--- src/rtl/mem_access_unit_pkg.sv ---
// Shared definitions for the CPU memory access unit: size codes, FSM states,
// the default timeout and the access legality rule.
package mem_access_unit_pkg;

  typedef enum logic [1:0] {
    SizeByte  = 2'd0,
    SizeHalf  = 2'd1,
    SizeWord  = 2'd2,
    SizeDword = 2'd3
  } size_e;

  typedef enum logic [1:0] {
    StIdle   = 2'd0,
    StAccess = 2'd1,
    StResp   = 2'd2
  } state_e;

  localparam int unsigned DefaultTimeout = 16;

  // Misaligned for its size, or a dword access on a 32-bit datapath.
  function automatic logic is_illegal(input logic [2:0] addr_lsb, input size_e size,
                                      input int unsigned dw);
    logic [2:0] align_mask;
    align_mask = (3'd1 << size) - 3'd1;
    return ((addr_lsb & align_mask) != 3'd0) || ((size == SizeDword) && (dw == 32));
  endfunction

endpackage

--- src/rtl/mem_access_unit_if.sv ---
// CPU-side operation/response and memory-side request/ack bundle.
interface mem_access_unit_if #(
  parameter int unsigned DW = 32,
  parameter int unsigned AW = 12
);
  localparam int unsigned OW = $clog2(DW / 8);

  logic              op_valid;
  logic              op_ready;
  logic              op_wr;
  logic [1:0]        op_size;
  logic              op_signed;
  logic [AW-1:0]     op_addr;
  logic [DW-1:0]     op_wdata;
  logic              rsp_valid;
  logic [DW-1:0]     rsp_rdata;
  logic              rsp_err;
  logic              mem_req;
  logic              mem_we;
  logic [AW-OW-1:0]  mem_addr;
  logic [DW/8-1:0]   mem_be;
  logic [DW-1:0]     mem_wdata;
  logic              mem_ack;
  logic [DW-1:0]     mem_rdata;

  // Driver side: the CPU and the memory together.
  modport master (
    output op_valid, op_wr, op_size, op_signed, op_addr, op_wdata, mem_ack, mem_rdata,
    input  op_ready, rsp_valid, rsp_rdata, rsp_err, mem_req, mem_we, mem_addr, mem_be,
           mem_wdata
  );

  // The access unit itself.
  modport slave (
    input  op_valid, op_wr, op_size, op_signed, op_addr, op_wdata, mem_ack, mem_rdata,
    output op_ready, rsp_valid, rsp_rdata, rsp_err, mem_req, mem_we, mem_addr, mem_be,
           mem_wdata
  );
endinterface

--- src/rtl/load_align.sv ---
// Extracts the addressed lanes of a read word, right-aligns them and
// sign- or zero-extends to the full data width.
module load_align
  import mem_access_unit_pkg::*;
#(
  parameter int unsigned DW = 32
) (
  input  logic [DW-1:0]             rdata,
  input  size_e                     size,
  input  logic                      sign,
  input  logic [$clog2(DW/8)-1:0]   offset,
  output logic [DW-1:0]             data
);
  localparam int unsigned NB = DW / 8;
  localparam int unsigned IW = $clog2(DW);

  logic [DW-1:0] shifted;
  int unsigned   nbytes;
  logic [IW-1:0] msb_idx;
  logic          fill;

  always_comb begin
    shifted = rdata >> {offset, 3'b000};
    nbytes  = 32'd1 << size;
    // A dword on a 32-bit datapath never reaches here; clamp to keep indices in range.
    if (nbytes > NB) nbytes = NB;
    msb_idx = IW'(nbytes * 8 - 1);
    fill    = sign & shifted[msb_idx];
    data    = '0;
    for (int unsigned i = 0; i < NB; i++) begin
      data[i*8 +: 8] = (i < nbytes) ? shifted[i*8 +: 8] : {8{fill}};
    end
  end

endmodule

--- src/rtl/mem_access_unit.sv ---
// Single-outstanding load/store unit: registers a CPU access, issues one memory
// request with lane enables/replication, and returns an extended, one-cycle response.
module mem_access_unit
  import mem_access_unit_pkg::*;
#(
  parameter int unsigned DW      = 32,
  parameter int unsigned AW      = 12,
  parameter int unsigned TIMEOUT = DefaultTimeout
) (
  input logic              clk,
  input logic              rst,
  mem_access_unit_if.slave bus
);
  localparam int unsigned NB = DW / 8;
  localparam int unsigned OW = $clog2(NB);
  localparam int unsigned IW = $clog2(DW);

  state_e        state_q, state_d;
  logic          wr_q, wr_d;
  size_e         size_q, size_d;
  logic          sign_q, sign_d;
  logic [AW-1:0] addr_q, addr_d;
  logic [DW-1:0] wdata_q, wdata_d;
  logic          err_q, err_d;
  logic [DW-1:0] rdata_q, rdata_d;
  logic [7:0]    cnt_q, cnt_d;

  logic          in_access;
  logic [DW-1:0] aligned_rdata;

  load_align #(
    .DW (DW)
  ) u_load_align (
    .rdata  (bus.mem_rdata),
    .size   (size_q),
    .sign   (sign_q),
    .offset (addr_q[OW-1:0]),
    .data   (aligned_rdata)
  );

  always_comb begin
    state_d = state_q;
    wr_d    = wr_q;
    size_d  = size_q;
    sign_d  = sign_q;
    addr_d  = addr_q;
    wdata_d = wdata_q;
    err_d   = err_q;
    rdata_d = rdata_q;
    cnt_d   = cnt_q;
    unique case (state_q)
      StIdle: begin
        if (bus.op_valid) begin
          wr_d    = bus.op_wr;
          size_d  = size_e'(bus.op_size);
          sign_d  = bus.op_signed;
          addr_d  = bus.op_addr;
          wdata_d = bus.op_wdata;
          rdata_d = '0;
          cnt_d   = '0;
          err_d   = is_illegal(bus.op_addr[2:0], size_e'(bus.op_size), DW);
          state_d = err_d ? StResp : StAccess;
        end
      end
      StAccess: begin
        if (bus.mem_ack) begin
          rdata_d = wr_q ? '0 : aligned_rdata;
          state_d = StResp;
        end else if (cnt_q == 8'(TIMEOUT - 1)) begin
          err_d   = 1'b1;
          state_d = StResp;
        end else begin
          cnt_d = cnt_q + 8'd1;
        end
      end
      StResp:  state_d = StIdle;
      default: state_d = StIdle;
    endcase
  end

  always_ff @(posedge clk) begin
    if (!rst) begin
      state_q <= StIdle;
      wr_q    <= 1'b0;
      size_q  <= SizeByte;
      sign_q  <= 1'b0;
      addr_q  <= '0;
      wdata_q <= '0;
      err_q   <= 1'b0;
      rdata_q <= '0;
      cnt_q   <= '0;
    end else begin
      state_q <= state_d;
      wr_q    <= wr_d;
      size_q  <= size_d;
      sign_q  <= sign_d;
      addr_q  <= addr_d;
      wdata_q <= wdata_d;
      err_q   <= err_d;
      rdata_q <= rdata_d;
      cnt_q   <= cnt_d;
    end
  end

  assign in_access     = (state_q == StAccess);
  assign bus.op_ready  = (state_q == StIdle);
  assign bus.rsp_valid = (state_q == StResp);
  assign bus.rsp_err   = bus.rsp_valid & err_q;
  assign bus.rsp_rdata = rdata_q;
  assign bus.mem_req   = in_access;
  assign bus.mem_we    = in_access & wr_q;
  assign bus.mem_addr  = in_access ? addr_q[AW-1:OW] : '0;

  int unsigned   nbytes;
  logic [NB-1:0] lane_mask;
  logic [IW-1:0] src_idx;

  // Memory-side lane enables and replicated store data, forced to zero outside ACCESS.
  always_comb begin
    nbytes        = 32'd1 << size_q;
    lane_mask     = NB'((16'd1 << nbytes) - 16'd1);
    bus.mem_be    = '0;
    bus.mem_wdata = '0;
    src_idx       = '0;
    if (in_access) begin
      bus.mem_be = lane_mask << addr_q[OW-1:0];
      for (int unsigned i = 0; i < NB; i++) begin
        src_idx = IW'((i % nbytes) * 8);
        bus.mem_wdata[i*8 +: 8] = wdata_q[src_idx +: 8];
      end
    end
  end

endmodule

--- src/flat_wrapper.sv ---
// flat-port wrapper written by rule: the top's interface ports become plain ports
module mem_access_unit_flat import mem_access_unit_pkg::*;
#(
  parameter int unsigned DW      = 32,
  parameter int unsigned AW      = 12,
  parameter int unsigned TIMEOUT = DefaultTimeout
)
  (clk, rst, bus_op_valid, bus_op_wr, bus_op_size, bus_op_signed, bus_op_addr, bus_op_wdata, bus_mem_ack, bus_mem_rdata, bus_op_ready, bus_rsp_valid, bus_rsp_rdata, bus_rsp_err, bus_mem_req, bus_mem_we, bus_mem_addr, bus_mem_be, bus_mem_wdata);
  mem_access_unit_if #(.DW(DW), .AW(AW)) bus_i ();
  input logic clk;
  input logic rst;
  input wire logic [$bits(bus_i.op_valid)-1:0] bus_op_valid;
  input wire logic [$bits(bus_i.op_wr)-1:0] bus_op_wr;
  input wire logic [$bits(bus_i.op_size)-1:0] bus_op_size;
  input wire logic [$bits(bus_i.op_signed)-1:0] bus_op_signed;
  input wire logic [$bits(bus_i.op_addr)-1:0] bus_op_addr;
  input wire logic [$bits(bus_i.op_wdata)-1:0] bus_op_wdata;
  input wire logic [$bits(bus_i.mem_ack)-1:0] bus_mem_ack;
  input wire logic [$bits(bus_i.mem_rdata)-1:0] bus_mem_rdata;
  output wire logic [$bits(bus_i.op_ready)-1:0] bus_op_ready;
  output wire logic [$bits(bus_i.rsp_valid)-1:0] bus_rsp_valid;
  output wire logic [$bits(bus_i.rsp_rdata)-1:0] bus_rsp_rdata;
  output wire logic [$bits(bus_i.rsp_err)-1:0] bus_rsp_err;
  output wire logic [$bits(bus_i.mem_req)-1:0] bus_mem_req;
  output wire logic [$bits(bus_i.mem_we)-1:0] bus_mem_we;
  output wire logic [$bits(bus_i.mem_addr)-1:0] bus_mem_addr;
  output wire logic [$bits(bus_i.mem_be)-1:0] bus_mem_be;
  output wire logic [$bits(bus_i.mem_wdata)-1:0] bus_mem_wdata;
  assign bus_i.op_valid = bus_op_valid;
  assign bus_i.op_wr = bus_op_wr;
  assign bus_i.op_size = bus_op_size;
  assign bus_i.op_signed = bus_op_signed;
  assign bus_i.op_addr = bus_op_addr;
  assign bus_i.op_wdata = bus_op_wdata;
  assign bus_i.mem_ack = bus_mem_ack;
  assign bus_i.mem_rdata = bus_mem_rdata;
  assign bus_op_ready = bus_i.op_ready;
  assign bus_rsp_valid = bus_i.rsp_valid;
  assign bus_rsp_rdata = bus_i.rsp_rdata;
  assign bus_rsp_err = bus_i.rsp_err;
  assign bus_mem_req = bus_i.mem_req;
  assign bus_mem_we = bus_i.mem_we;
  assign bus_mem_addr = bus_i.mem_addr;
  assign bus_mem_be = bus_i.mem_be;
  assign bus_mem_wdata = bus_i.mem_wdata;
  mem_access_unit #(.DW(DW), .AW(AW), .TIMEOUT(TIMEOUT)) u_core (.clk(clk), .rst(rst), .bus(bus_i));
endmodule
--- config.mk ---
export PLATFORM = ihp-sg13g2
export DESIGN_NAME = mem_access_unit_flat
export DESIGN_NICKNAME = d
export VERILOG_FILES = /design/src/rtl/mem_access_unit_pkg.sv /design/src/rtl/mem_access_unit_if.sv /design/src/rtl/load_align.sv /design/src/rtl/mem_access_unit.sv /design/src/flat_wrapper.sv
export SDC_FILE = /design/constraint.sdc
export NUM_CORES = 1
export LEC_CHECK = 0
export BUFFER_PORTS_ARGS = -buffer_cell sg13g2_buf_4
export CAP_MARGIN = 25
export CORE_MARGIN = 20
export CORE_UTILIZATION = 25
export CTS_CLUSTER_DIAMETER = 120
export DETAILED_ROUTE_END_ITERATION = 10
export GPL_ROUTABILITY_DRIVEN = 0
export PLACE_DENSITY = 0.53
export SLEW_MARGIN = 25
export SYNTH_ARGS = -nofsm -noshare
export SYNTH_HDL_FRONTEND = slang
export SYNTH_SLANG_ARGS = --single-unit
--- constraint.sdc ---
create_clock -name clk -period 1.1 [get_ports clk]
set_clock_uncertainty 0.2 [all_clocks]
set_input_delay 0.11 -clock clk [delete_from_list [all_inputs] [get_ports clk]]
set_output_delay 0.11 -clock clk [all_outputs]
set_load 0.03 [all_outputs]
==> results.py, run 1 <==
metrics = {
    "cts": {
        "root_buffer": "buf_8",
        "path_clk_slew_ns": 0.03,
        "cts_tree": "built",
        "cts_buffers": 17,
        "clock_sinks": 91,
        "htreeDepth": 4,
        "cts_buffer_depth": 2,
        "worstSkewPairLatency_ns": 0.31,
    },
    "power_and_ir_drop": {
        "p_seq_share_pct": 46.8,
        "leakagePower_nw": 1350,
        "p_int_mw": 8.13,
        "switching_share_pct": 19.4,
        "power_density_nw_per_um2": 544,
        "total_switching_power_mw": 1.95,
        "max-vdd-ir-drop_mv": 15.6,
        "clkPwrFrac_pct": 32.4,
        "p_total_mw": 10.1,
        "p_comb_share_pct": 20.8,
    },
    "grt": {
        "grt_pass1_wl_um": 43000,
        "antenna_found_initial": 0,
        "grtUsageTotal_pct": 7.08,
        "grt_pass1_vias": 5804,
        "grt_max_degree": 17,
        "overflow": 0,
    },
    "final_layout": {
        "syn2layout_area_growth_pct": 98.4,
        "drive_above_1_share_pct": 48.6,
        "final_cell_mix": "buf_4, buf_8, tiehi",
        "final_cells": 1062,
        "fillers": 1990,
        "num_antenna_cells": 0,
        "nets": 1143,
        "layout_commonest_cell": "buf_4",
        "post-route-util_pct": 50.9,
    },
    "setup_path": {
        "crit_top_cell": "buf_8",
        "end_kind": "output port",
        "cpMaxStageDelayCell": "dfrbpq_2",
        "crit_chain": "nand2b_2, buf_8, buf_16, buf_8, nor3_2, buf_8",
        "worstPathArrival_ns": 1.12,
        "crit_path_max_incr_delay_ns": 0.18,
        "cp_top_family": "buffers and inverters",
        "crit_type": "flip-flop to output port",
        "ff2ff_path_depth": 6,
        "r2r_slack_ns": -0.20,
        "crit_fanout": 6,
        "regToRegEndpoint": "u_core.bus.rsp_rdata[11]$_SDFFE_PN0P_",
        "rr_startpoint": "u_core.addr_q[1]$_SDFFE_PN0P_",
        "required_ns": 0.79,
        "worst-path-buf-inv": 4,
        "crit_path_start_kind": "flip-flop",
    },
    "synth": {
        "synth_largest_area_cell": "dfrbpq_1",
        "synth_simple_gate_area_share_pct": 23.6,
        "synth_xor_area_share_pct": 0.466,
        "ys_ff_latch": 91,
        "synth_compound_area_share_pct": 11.4,
        "ys_types": 38,
        "syn_area_per_cell_um2": 16.3,
        "synthTopCellsByArea": "dfrbpq_1, nand2_1, mux2_1, a21oi_1, buf_8",
        "yosysWarnings": 1,
        "syn_inst": 573,
        "synth_mux_area_share_pct": 8.94,
        "synth_top_area_share_pct": 47.7,
        "synth-seq-area-share_pct": 47.7,
        "synth_area_um2": 9350,
        "ys.flop_type": "dfrbpq_1",
        "synth_comb_area_leader": "simple AND/OR/NAND/NOR gates",
    },
    "floorplan": {
        "fp.coreArea_um2": 36500,
        "die_h_um": 233,
        "ios": 167,
        "start_util_pct": 25.6,
        "row_count": 50,
        "nWellTaps": 0,
        "die-area_um2": 54500,
        "die_x_um": 233,
    },
    "job": {
        "max_cap_violations": 0,
    },
    "worst_hold_path": {
        "worstHoldPathType": "input pin to flip-flop",
        "min_path_cells": 5,
        "hold_end": "u_core.cnt_q[0]$_SDFFE_PN0P_",
        "hp-start": "bus_op_valid",
    },
    "drt": {
        "vias_per_cell": 5.06,
        "ant_nets": 0,
        "route.vias.total": 5376,
        "route.detailed.drc": 0,
        "dr.first_iter.drc_count": 226,
        "wl_per_cell_um": 27.7,
        "first_pass_iters": 4,
        "wl_um": 29500,
    },
    "outcome": {
        "outcome": "finished with violations",
        "violations": "max-fanout violations, negative setup slack",
    },
    "placed_design": {
        "post-place-cells": 918,
        "portBuffers": 166,
        "place_hpwl_um": 22100,
        "place_ws_ns": -0.278,
    },
    "sta": {
        "hold_viol_final": 0,
        "setup_ws_ns": -0.333,
        "rsz0062_at_grt": "true",
        "finalCriticalPeriod_ns": 1.43,
        "setup_viol": 142,
        "slew_headroom_pct": 89.7,
        "tightestPinTransition_ns": 0.257,
        "drv_fanout": 1,
        "slew_viol_final": 0,
        "fin_crit_sh_pct": 130,
        "max_freq_ghz": 0.698,
    },
}
[flip-flops by register name, summed over array words and instances (netlist names), 2 cells and up]
name,count
u_core.wdata_q,32
u_core.cnt_q,8
u_core.state_q,2
u_core.size_q,2
u_core.bus.rsp_rdata,32
u_core.addr_q,12
[cells by family (layout without fill, tap and decap cells)]
group / after synthesis / count (layout)
and+or+nand+nor: 265 / 265
AOI/OAI and AO/OA: 106 / 106
DFF: 91 / 91
buffers and inverters: 62 / 461
muxes: 45 / 45
xor gates and xnor gates: 3 / 3
other: 1 / 91
[synth_stat cells (all sizes together) (13+ instances only)]
master / count
nor2: 33
nand3: 18
inv: 14
nand2: 135
dfrbpq: 91
a21oi: 63
buf: 48
a22oi: 19
nor3: 15
nor2b: 13
mux2: 44
and2: 29
[power groups by stage]
stage,sequential (mW),clock (mW),combinational (mW)
2_1_floorplan,4.74,0,0.703
3_3_place_gp,4.75,0,1.20
3_5_place_dp,4.76,0,1.20
4_1_cts,4.72,3.35,1.92
5_1_grt,4.73,3.49,2.22
6_report,4.72,3.27,2.10
[area by class of cell]
class	count	area (µm²)	share of cell area, %
clock buffer	17	749	4.04
clock inverter	5	27.2	0.147
inverter	14	112	0.606
multi-input combinational	419	4990	26.9
sequential	91	4470	24.1
tie	91	660	3.56
timing repair buffer	425	7540	40.6
[tightest hold or removal path: stages]
cell and delay, ns:
buf_4 0.08, inv_1 0.06, o21ai_1 0.10, a21o_1 0.07
a21oi_2 0.05
[per-stage QoR]
| step | area, µm² | hold WS, ns | TNS [ns] |
|---|---|---|---|
| final | 18600 | 0.0154 | -27.47 |
| after global routing | 18600 | -0.0113 | -31.66 |
| after CTS | 17800 | 0.00157 | -27.29 |
| after detailed placement | 13400 | 0.0786 | -14.05 |
| after global placement | 13400 | 0.0787 | -12.20 |
| after floorplan | 10400 | 0.0135 | -0.911 |
[worst max path at each step]
stage                                         from                                     to  cells past startpoint
finish              u_core.state_q[1]$_SDFFE_PN0P_                      bus_mem_wdata[25]                      6
global route         u_core.size_q[0]$_SDFFE_PN0P_                      bus_mem_wdata[31]                      6
CTS                  u_core.size_q[0]$_SDFFE_PN0P_                      bus_mem_wdata[27]                      6
detailed placement  u_core.state_q[0]$_SDFFE_PN0P_        u_core.wdata_q[11]$_SDFFE_PN0P_                      7
global placement     u_core.addr_q[1]$_SDFFE_PN0P_  u_core.bus.rsp_rdata[11]$_SDFFE_PN0P_                      5
floorplan           u_core.state_q[0]$_SDFFE_PN0P_  u_core.bus.rsp_rdata[30]$_SDFFE_PN0P_                      9
[layer usage]
metal | track usage, % | vias up | wire (µm)
Metal1 | - | 2901 | -
Metal2 | 17.2 | 2416 | 15600
Metal3 | 11.6 | 59 | 13400
Metal4 | 0.0641 | 0 | 468
Metal5 | 0 | - | 0
[what timing repair did]
item / CTS / global route
hold buffers: 79 / 5
resized for setup: 279 / 81
setup endpoints to repair: 142 / 142
endpoints found under the hold margin: 83 / 16
setup buffers: 30 / 17
pin swaps: 100 / 50
Note: power is estimated with default switching activity, not from simulation.
==> run 2, diff against run 1 <==
--- a/config.mk
+++ b/config.mk
@@ -7,12 +7,11 @@
 export LEC_CHECK = 0
 export BUFFER_PORTS_ARGS = -buffer_cell sg13g2_buf_4
 export CAP_MARGIN = 25
-export CORE_MARGIN = 20
-export CORE_UTILIZATION = 25
+export CORE_UTILIZATION = 45
 export CTS_CLUSTER_DIAMETER = 120
 export DETAILED_ROUTE_END_ITERATION = 10
 export GPL_ROUTABILITY_DRIVEN = 0
-export PLACE_DENSITY = 0.53
+export PLACE_DENSITY = 0.82
 export SLEW_MARGIN = 25
 export SYNTH_ARGS = -nofsm -noshare
 export SYNTH_HDL_FRONTEND = slang
==> run 2 against run 1 <==
Effect of this change:
- the flow still finishes with violations (max-fanout violations, negative setup slack)
- fmax fell by 5.8%
- global-route usage grew 7.9 points
- routed wire length is 47% higher
- register-to-register slack got worse by 0.19 ns
- utilization is 39 points higher
- sequential power about the same
- sequential cell count is the same
- worst hold slack better by 0.016 ns
- clock power up 5%
- cell count decreased by 2.2%
- design area down 2.6%
- non-clock buffer count decreased by 23
- critical path type unchanged
==> results.py, run 2 (synthesis gave the netlist of run 1 again) <==
metrics = {
    "drt": {
        "metal2_length_um": 20900,
        "wl_um": 43300,
        "wl_metal3_um": 14800,
        "metal4_length_um": 7500,
        "first_pass_iters": 5,
        "vias_per_cell": 6.78,
        "route.vias.total": 7042,
        "dr.first_iter.drc_count": 901,
        "wl_per_cell_um": 41.6,
        "route.detailed.drc": 0,
        "ant_nets": 0,
    },
    "job": {
        "max_cap_violations": 0,
    },
    "final_layout": {
        "final_area_um2": 18100,
        "final_cell_mix": "buf_4, nand2_2, buf_8, tiehi, dfrbpq_1",
        "num_antenna_cells": 0,
        "final_cells": 1039,
        "syn2layout_area_growth_pct": 93.3,
        "layout_commonest_cell": "buf_4",
        "nets": 1120,
        "drive_above_1_share_pct": 51.0,
        "post-route-util_pct": 90.1,
    },
    "floorplan": {
        "ios": 167,
        "row_count": 37,
        "start_util_pct": 46.6,
        "die-area_um2": 32100,
        "nWellTaps": 0,
        "die_x_um": 179,
        "fp.coreArea_um2": 20100,
        "die_h_um": 179,
    },
    "worst_hold_path": {
        "worstHoldPathType": "input pin to flip-flop",
        "hp-start": "bus_mem_rdata[8]",
    },
    "sta": {
        "setup_ws_ns": -0.422,
        "holdWs_ns": 0.0313,
        "slew_viol_final": 0,
        "drv_fanout": 1,
        "tightestPinTransition_ns": 0.263,
        "fin_crit_sh_pct": 138,
        "setup_viol": 142,
        "hold_viol_final": 0,
        "slew_headroom_pct": 89.5,
        "max_freq_ghz": 0.657,
        "finalCriticalPeriod_ns": 1.52,
        "rsz0062_at_grt": "true",
    },
    "grt": {
        "antenna_found_initial": 0,
        "grt_pass1_wl_um": 52200,
        "grt_pass1_vias": 6320,
        "grtUsageTotal_pct": 15.0,
        "overflow": 0,
        "grt_max_degree": 17,
    },
    "power_and_ir_drop": {
        "p_comb_share_pct": 21.0,
        "p_seq_share_pct": 45.8,
        "max-vdd-ir-drop_mv": 12.2,
        "switching_share_pct": 22.5,
        "total_switching_power_mw": 2.33,
        "leakagePower_nw": 400,
        "p_int_mw": 8.03,
        "power_density_nw_per_um2": 573,
        "clkPwrFrac_pct": 33.2,
    },
    "placed_design": {
        "place_ws_ns": -0.240,
        "portBuffers": 166,
        "place_hpwl_um": 19900,
        "post-place-cells": 898,
        "post_dp_cell_area_um2": 13200,
    },
    "cts": {
        "root_buffer": "buf_8",
        "htreeDepth": 4,
        "cts_buffers": 17,
        "worstSkewPairLatency_ns": 0.31,
        "clock_sinks": 91,
        "cts_tree": "built",
        "path_clk_slew_ns": 0.03,
        "cts_buffer_depth": 2,
    },
    "setup_path": {
        "crit_fanout": 8,
        "regToRegEndpoint": "u_core.bus.rsp_rdata[31]$_SDFFE_PN0P_",
        "crit_path_max_incr_delay_ns": 0.20,
        "rr_startpoint": "u_core.state_q[1]$_SDFFE_PN0P_",
        "end_kind": "output port",
        "required_ns": 0.79,
        "crit_start": "u_core.size_q[1]$_SDFFE_PN0P_",
        "endpoint": "bus_mem_wdata[27]",
        "crit_chain": "nor2_2, buf_8, mux2_1, nor2_1, nor3_2, buf_8",
        "crit_top_cell": "buf_8",
        "worstPathArrival_ns": 1.21,
        "crit_type": "flip-flop to output port",
        "cpMaxStageDelayCell": "dfrbpq_2",
        "ff2ff_path_depth": 9,
        "crit_path_start_kind": "flip-flop",
        "r2r_slack_ns": -0.39,
    },
    "outcome": {
        "outcome": "finished with violations",
        "violations": "max-fanout violations, negative setup slack",
    },
}
[run 2: cell types whose count changed in the layout (fill, tap and decap cells not counted), moves of 7 or more]
cell and delta:
buf_16 -7, nand2_1 -27, dlygate4sd3_1 -12, nand2_2 +27
[run 2: cell type report]
type / instances / area, µm²
tie cells: 91 / 660
fillers: 436 / 1990
multi-input cells: 419 / 5090
clock inverters: 5 / 27.2
flip-flops and latches: 91 / 4470
repair buffers: 402 / 6960
clock buffers: 17 / 749
inverters: 14 / 118
[run 2: worst min-delay path by stage]
stage                                                       end  slack, ns  cells past startpoint
after CTS                 u_core.bus.rsp_rdata[20]$_SDFFE_PN0P_     -0.004                      5
after floorplan                 u_core.wdata_q[18]$_SDFFE_PN0P_       0.01                      2
after global routing      u_core.bus.rsp_rdata[13]$_SDFFE_PN0P_       0.06                      4
final                      u_core.bus.rsp_rdata[8]$_SDFFE_PN0P_       0.03                      4
after detailed placement        u_core.wdata_q[30]$_SDFFE_PN0P_       0.09                      3
after global placement           u_core.wdata_q[6]$_SDFFE_PN0P_       0.08                      3
[run 2: power by group through the flow]
stage | clock (mW) | sequential, mW | combinational, mW
detailed placement | 0 | 4.75 | 1.14
global placement | 0 | 4.75 | 1.11
floorplan | 0 | 4.74 | 0.703
global route | 3.53 | 4.75 | 2.26
finish | 3.44 | 4.74 | 2.18
CTS | 3.26 | 4.72 | 1.67
[run 2: layer usage]
| layer | up-vias | global-route usage (%) | share of wire [%] |
|---|---|---|---|
| Metal5 | - | 0 | 0.074 |
| Metal4 | 13 | 2.72 | 17 |
| Metal1 | 2851 | - | - |
| Metal3 | 780 | 18.2 | 34 |
| Metal2 | 3398 | 42.0 | 48 |
[run 2: repair_timing]
item                                    in CTS  in global routing
gates resized for setup                    207                166
pin swaps                                   86                127
setup buffers                               23                 33
gates cloned                                 0                  0
endpoints found under the setup margin     142                142
hold buffers                                72                  0
endpoints found under the hold margin       76                  0
[run 2: critical path, delay by kind of cell (launching register included)]
kind | cells | cell delay, ns
mux | 1 | 0.18
flops | 1 | 0.20
simple gates | 3 | 0.30
buf+inv | 2 | 0.21
[run 2: metrics by stage]
| stage | setup TNS [ns] | power [mW] |
|---|---|---|
| 3_3_place_gp | -12.11 | 5.86 |
| 2_1_floorplan | -0.911 | 5.44 |
| 5_1_grt | -53.47 | 10.5 |
| 4_1_cts | -28.20 | 9.65 |
| 3_5_place_dp | -14.68 | 5.89 |
| 6_report | -44.94 | 10.4 |
==> run 3, diff against run 2 <==
--- a/config.mk
+++ b/config.mk
@@ -11,8 +11,9 @@
 export CTS_CLUSTER_DIAMETER = 120
 export DETAILED_ROUTE_END_ITERATION = 10
 export GPL_ROUTABILITY_DRIVEN = 0
-export PLACE_DENSITY = 0.82
+export PLACE_DENSITY = 0.81
 export SLEW_MARGIN = 25
 export SYNTH_ARGS = -nofsm -noshare
 export SYNTH_HDL_FRONTEND = slang
+export SYNTH_HIERARCHICAL = 1
 export SYNTH_SLANG_ARGS = --single-unit
==> constraint.sdc (replaced) <==
create_clock -name clk -period 1.35 [get_ports clk]
set_clock_uncertainty 0.2 [all_clocks]
set_input_delay 0.135 -clock clk [delete_from_list [all_inputs] [get_ports clk]]
set_output_delay 0.135 -clock clk [all_outputs]
set_load 0.03 [all_outputs]
==> run 3 against run 2 <==
Effect of this change:
- the flow still finishes with violations (max-fanout violations, negative setup slack)
- register-to-register slack improved by 0.29 ns
- critical path depth increased by 1
- clock power decreased by 19%
- combinational power decreased by 29%
- cell count increased by 7.5%
- total power decreased by 21%
- critical path type unchanged
- largest power group unchanged
==> results.py, run 3 <==
metrics = {
    "sta": {
        "slew_headroom_pct": 91.4,
        "slew_viol_final": 0,
        "hold_viol_final": 0,
        "holdWs_ns": 0.0328,
        "drv_fanout": 1,
        "fin_crit_sh_pct": 115,
        "finalCriticalPeriod_ns": 1.55,
        "max_freq_ghz": 0.645,
        "setup_ws_ns": -0.200,
        "rsz0062_at_grt": "true",
        "setup_viol": 79,
        "tightestPinTransition_ns": 0.216,
    },
    "final_layout": {
        "num_antenna_cells": 0,
        "syn2layout_area_growth_pct": 72.9,
        "drive_above_1_share_pct": 31.2,
        "final_cell_mix": "buf_4, nand2_1, a21oi_1",
        "layout_commonest_cell": "buf_4",
        "final_cells": 1117,
        "final_area_um2": 17200,
        "nets": 1188,
        "fillers": 732,
    },
    "synth": {
        "synthTopCellsByArea": "dfrbpq_1, a21oi_1, nand2_1, nand3_1, mux2_1",
        "ys_ff_latch": 91,
        "synth_most_common_cell": "nand2_1",
        "syn_inst": 681,
        "syn_area_per_cell_um2": 14.6,
        "synth_area_um2": 9970,
        "ys.flop_type": "dfrbpq_1",
        "synth_top_area_share_pct": 44.7,
        "synth-seq-area-share_pct": 44.7,
        "synth_largest_area_cell": "dfrbpq_1",
        "ys_types": 36,
        "yosysWarnings": 5,
        "synthTopCellsByCount": "nand2_1, a21oi_1, dfrbpq_1",
    },
    "floorplan": {
        "die-area_um2": 33800,
        "fp.coreArea_um2": 21900,
        "nWellTaps": 0,
        "row_count": 39,
        "die_x_um": 184,
        "start_util_pct": 45.6,
        "die_h_um": 184,
        "ios": 167,
    },
    "power_and_ir_drop": {
        "switching_share_pct": 20.3,
        "power_density_nw_per_um2": 474,
        "p_int_mw": 6.52,
        "leakagePower_nw": 515,
        "max-vdd-ir-drop_mv": 14.7,
        "clkPwrFrac_pct": 34.1,
        "total_switching_power_mw": 1.66,
        "p_seq_share_pct": 47.0,
        "p_comb_share_pct": 18.9,
    },
    "drt": {
        "first_pass_iters": 5,
        "dr.first_iter.drc_count": 617,
        "wl_per_cell_um": 29.3,
        "vias_per_cell": 6.10,
        "route.vias.total": 6812,
        "wl_um": 32700,
        "ant_nets": 0,
        "route.detailed.drc": 0,
    },
    "setup_path": {
        "end_kind": "output port",
        "ff2ff_path_depth": 9,
        "crit_path_start_kind": "flip-flop",
        "crit_type": "flip-flop to output port",
        "crit_fanout": 8,
        "worstPathArrival_ns": 1.22,
        "required_ns": 1.01,
    },
    "placed_design": {
        "post_dp_cell_area_um2": 13300,
        "place_hpwl_um": 20100,
        "post-place-cells": 975,
        "place_ws_ns": -0.0476,
        "portBuffers": 166,
    },
    "grt": {
        "grt_max_degree": 17,
        "grtUsageTotal_pct": 12.2,
        "grt_pass1_wl_um": 46200,
        "grt_pass1_vias": 6262,
        "antenna_found_initial": 0,
        "overflow": 0,
    },
    "outcome": {
        "violations": "max-fanout violations, negative setup slack",
        "outcome": "finished with violations",
    },
    "cts": {
        "clock_sinks": 91,
        "cts_buffers": 17,
        "cts_tree": "built",
        "path_clk_slew_ns": 0.03,
        "root_buffer": "buf_8",
        "cts_buffer_depth": 2,
        "htreeDepth": 4,
        "worstSkewPairLatency_ns": 0.31,
    },
    "worst_hold_path": {
        "min_path_cells": 6,
        "worstHoldPathType": "input pin to flip-flop",
    },
    "job": {
        "max_cap_violations": 0,
    },
}
## run 3: changes by cell type after synthesis, sizes merged, moves of 7 or more
cell    before  now
nand3       18   84
a21oi       63  113
buf         48   66
o21ai       11   26
mux2        44   30
nand2b      10   21
nor2        33   22
a22oi       19    9
a221oi       9    2
nor3        15    8
## run 3: per-layer routing
layer	track usage (%)	vias up	routed length [µm]
Metal1	-	3160	-
Metal2	34.0	3224	17200
Metal3	16.5	421	12700
Metal4	0.400	7	2810
Metal5	0	-	26
## run 3: cell families (layout without fill, tap and decap cells)
kind of cell | count (synthesis) | count (layout) | share of synthesized area, %
simple gates | 332 | 332 | 28.5
compound gates | 150 | 150 | 13.9
flops | 91 | 91 | 44.7
buf+inv | 77 | 423 | 7.40
mux | 30 | 30 | 5.46
other cells | 1 | 91 | 0.0728
## run 3: path summary, 6_finish.rpt
path                                                             end                      startpoint  slack (ns)
worst max-delay path                               bus_mem_wdata[31]   u_core/size_q[1]$_SDFFE_PN0P_       -0.20
worst min-delay path            u_core/bus.rsp_rdata[2]$_SDFFE_PN0P_               bus_mem_rdata[10]        0.03
worst max register to register  u_core/bus.rsp_rdata[5]$_SDFFE_PN0P_  u_core/state_q[0]$_SDFFE_PN0P_       -0.10
worst min register to register             u_core/err_q$_SDFFE_PN0P_       u_core/err_q$_SDFFE_PN0P_        0.09
## run 3: per-stage QoR
step,power [mW],setup TNS (ns),utilization (%)
floorplan,4.45,-0.106,-
global placement,4.81,-0.0334,60.7
detailed placement,4.83,-0.614,60.7
CTS,7.85,-3.22,74.1
global route,8.44,-14.03,78.9
finish,8.18,-4.69,78.9
## run 3: area by class of cell
| cell class | count | area [µm²] | area share (%) |
|---|---|---|---|
| clock buffers | 27 | 822 | 4.77 |
| repair buffers | 380 | 6190 | 35.9 |
| multi-input cells | 512 | 5000 | 29.0 |
| inverters | 11 | 78.0 | 0.452 |
| clock inverters | 5 | 27.2 | 0.158 |
| tie cells | 91 | 660 | 3.83 |
| flip-flops and latches | 91 | 4470 | 25.9 |
## run 3: what timing repair did
item                                   CTS  global route
setup endpoints to repair               73           138
hold buffers                            72             0
pin swaps                               20            40
gates resized for setup                102           128
setup buffers                           22            23
endpoints found under the hold margin   75             0
## run 3: worst max-delay path, cell delays in order (launching register included)
cell and delay, ns:
dfrbpq_2 0.19, nor2_2 0.08, buf_8 0.10, buf_2 0.08
mux2_1 0.17, o21ai_1 0.12, nor2_1 0.08, buf_4 0.10
## run 3: power by group through the flow
stage	sequential (mW)	clock, mW	combinational [mW]
2_1_floorplan	3.86	0	0.584
3_5_place_dp	3.88	0	0.951
5_1_grt	3.85	2.95	1.64
4_1_cts	3.84	2.79	1.22
6_report	3.85	2.78	1.55
3_3_place_gp	3.87	0	0.941
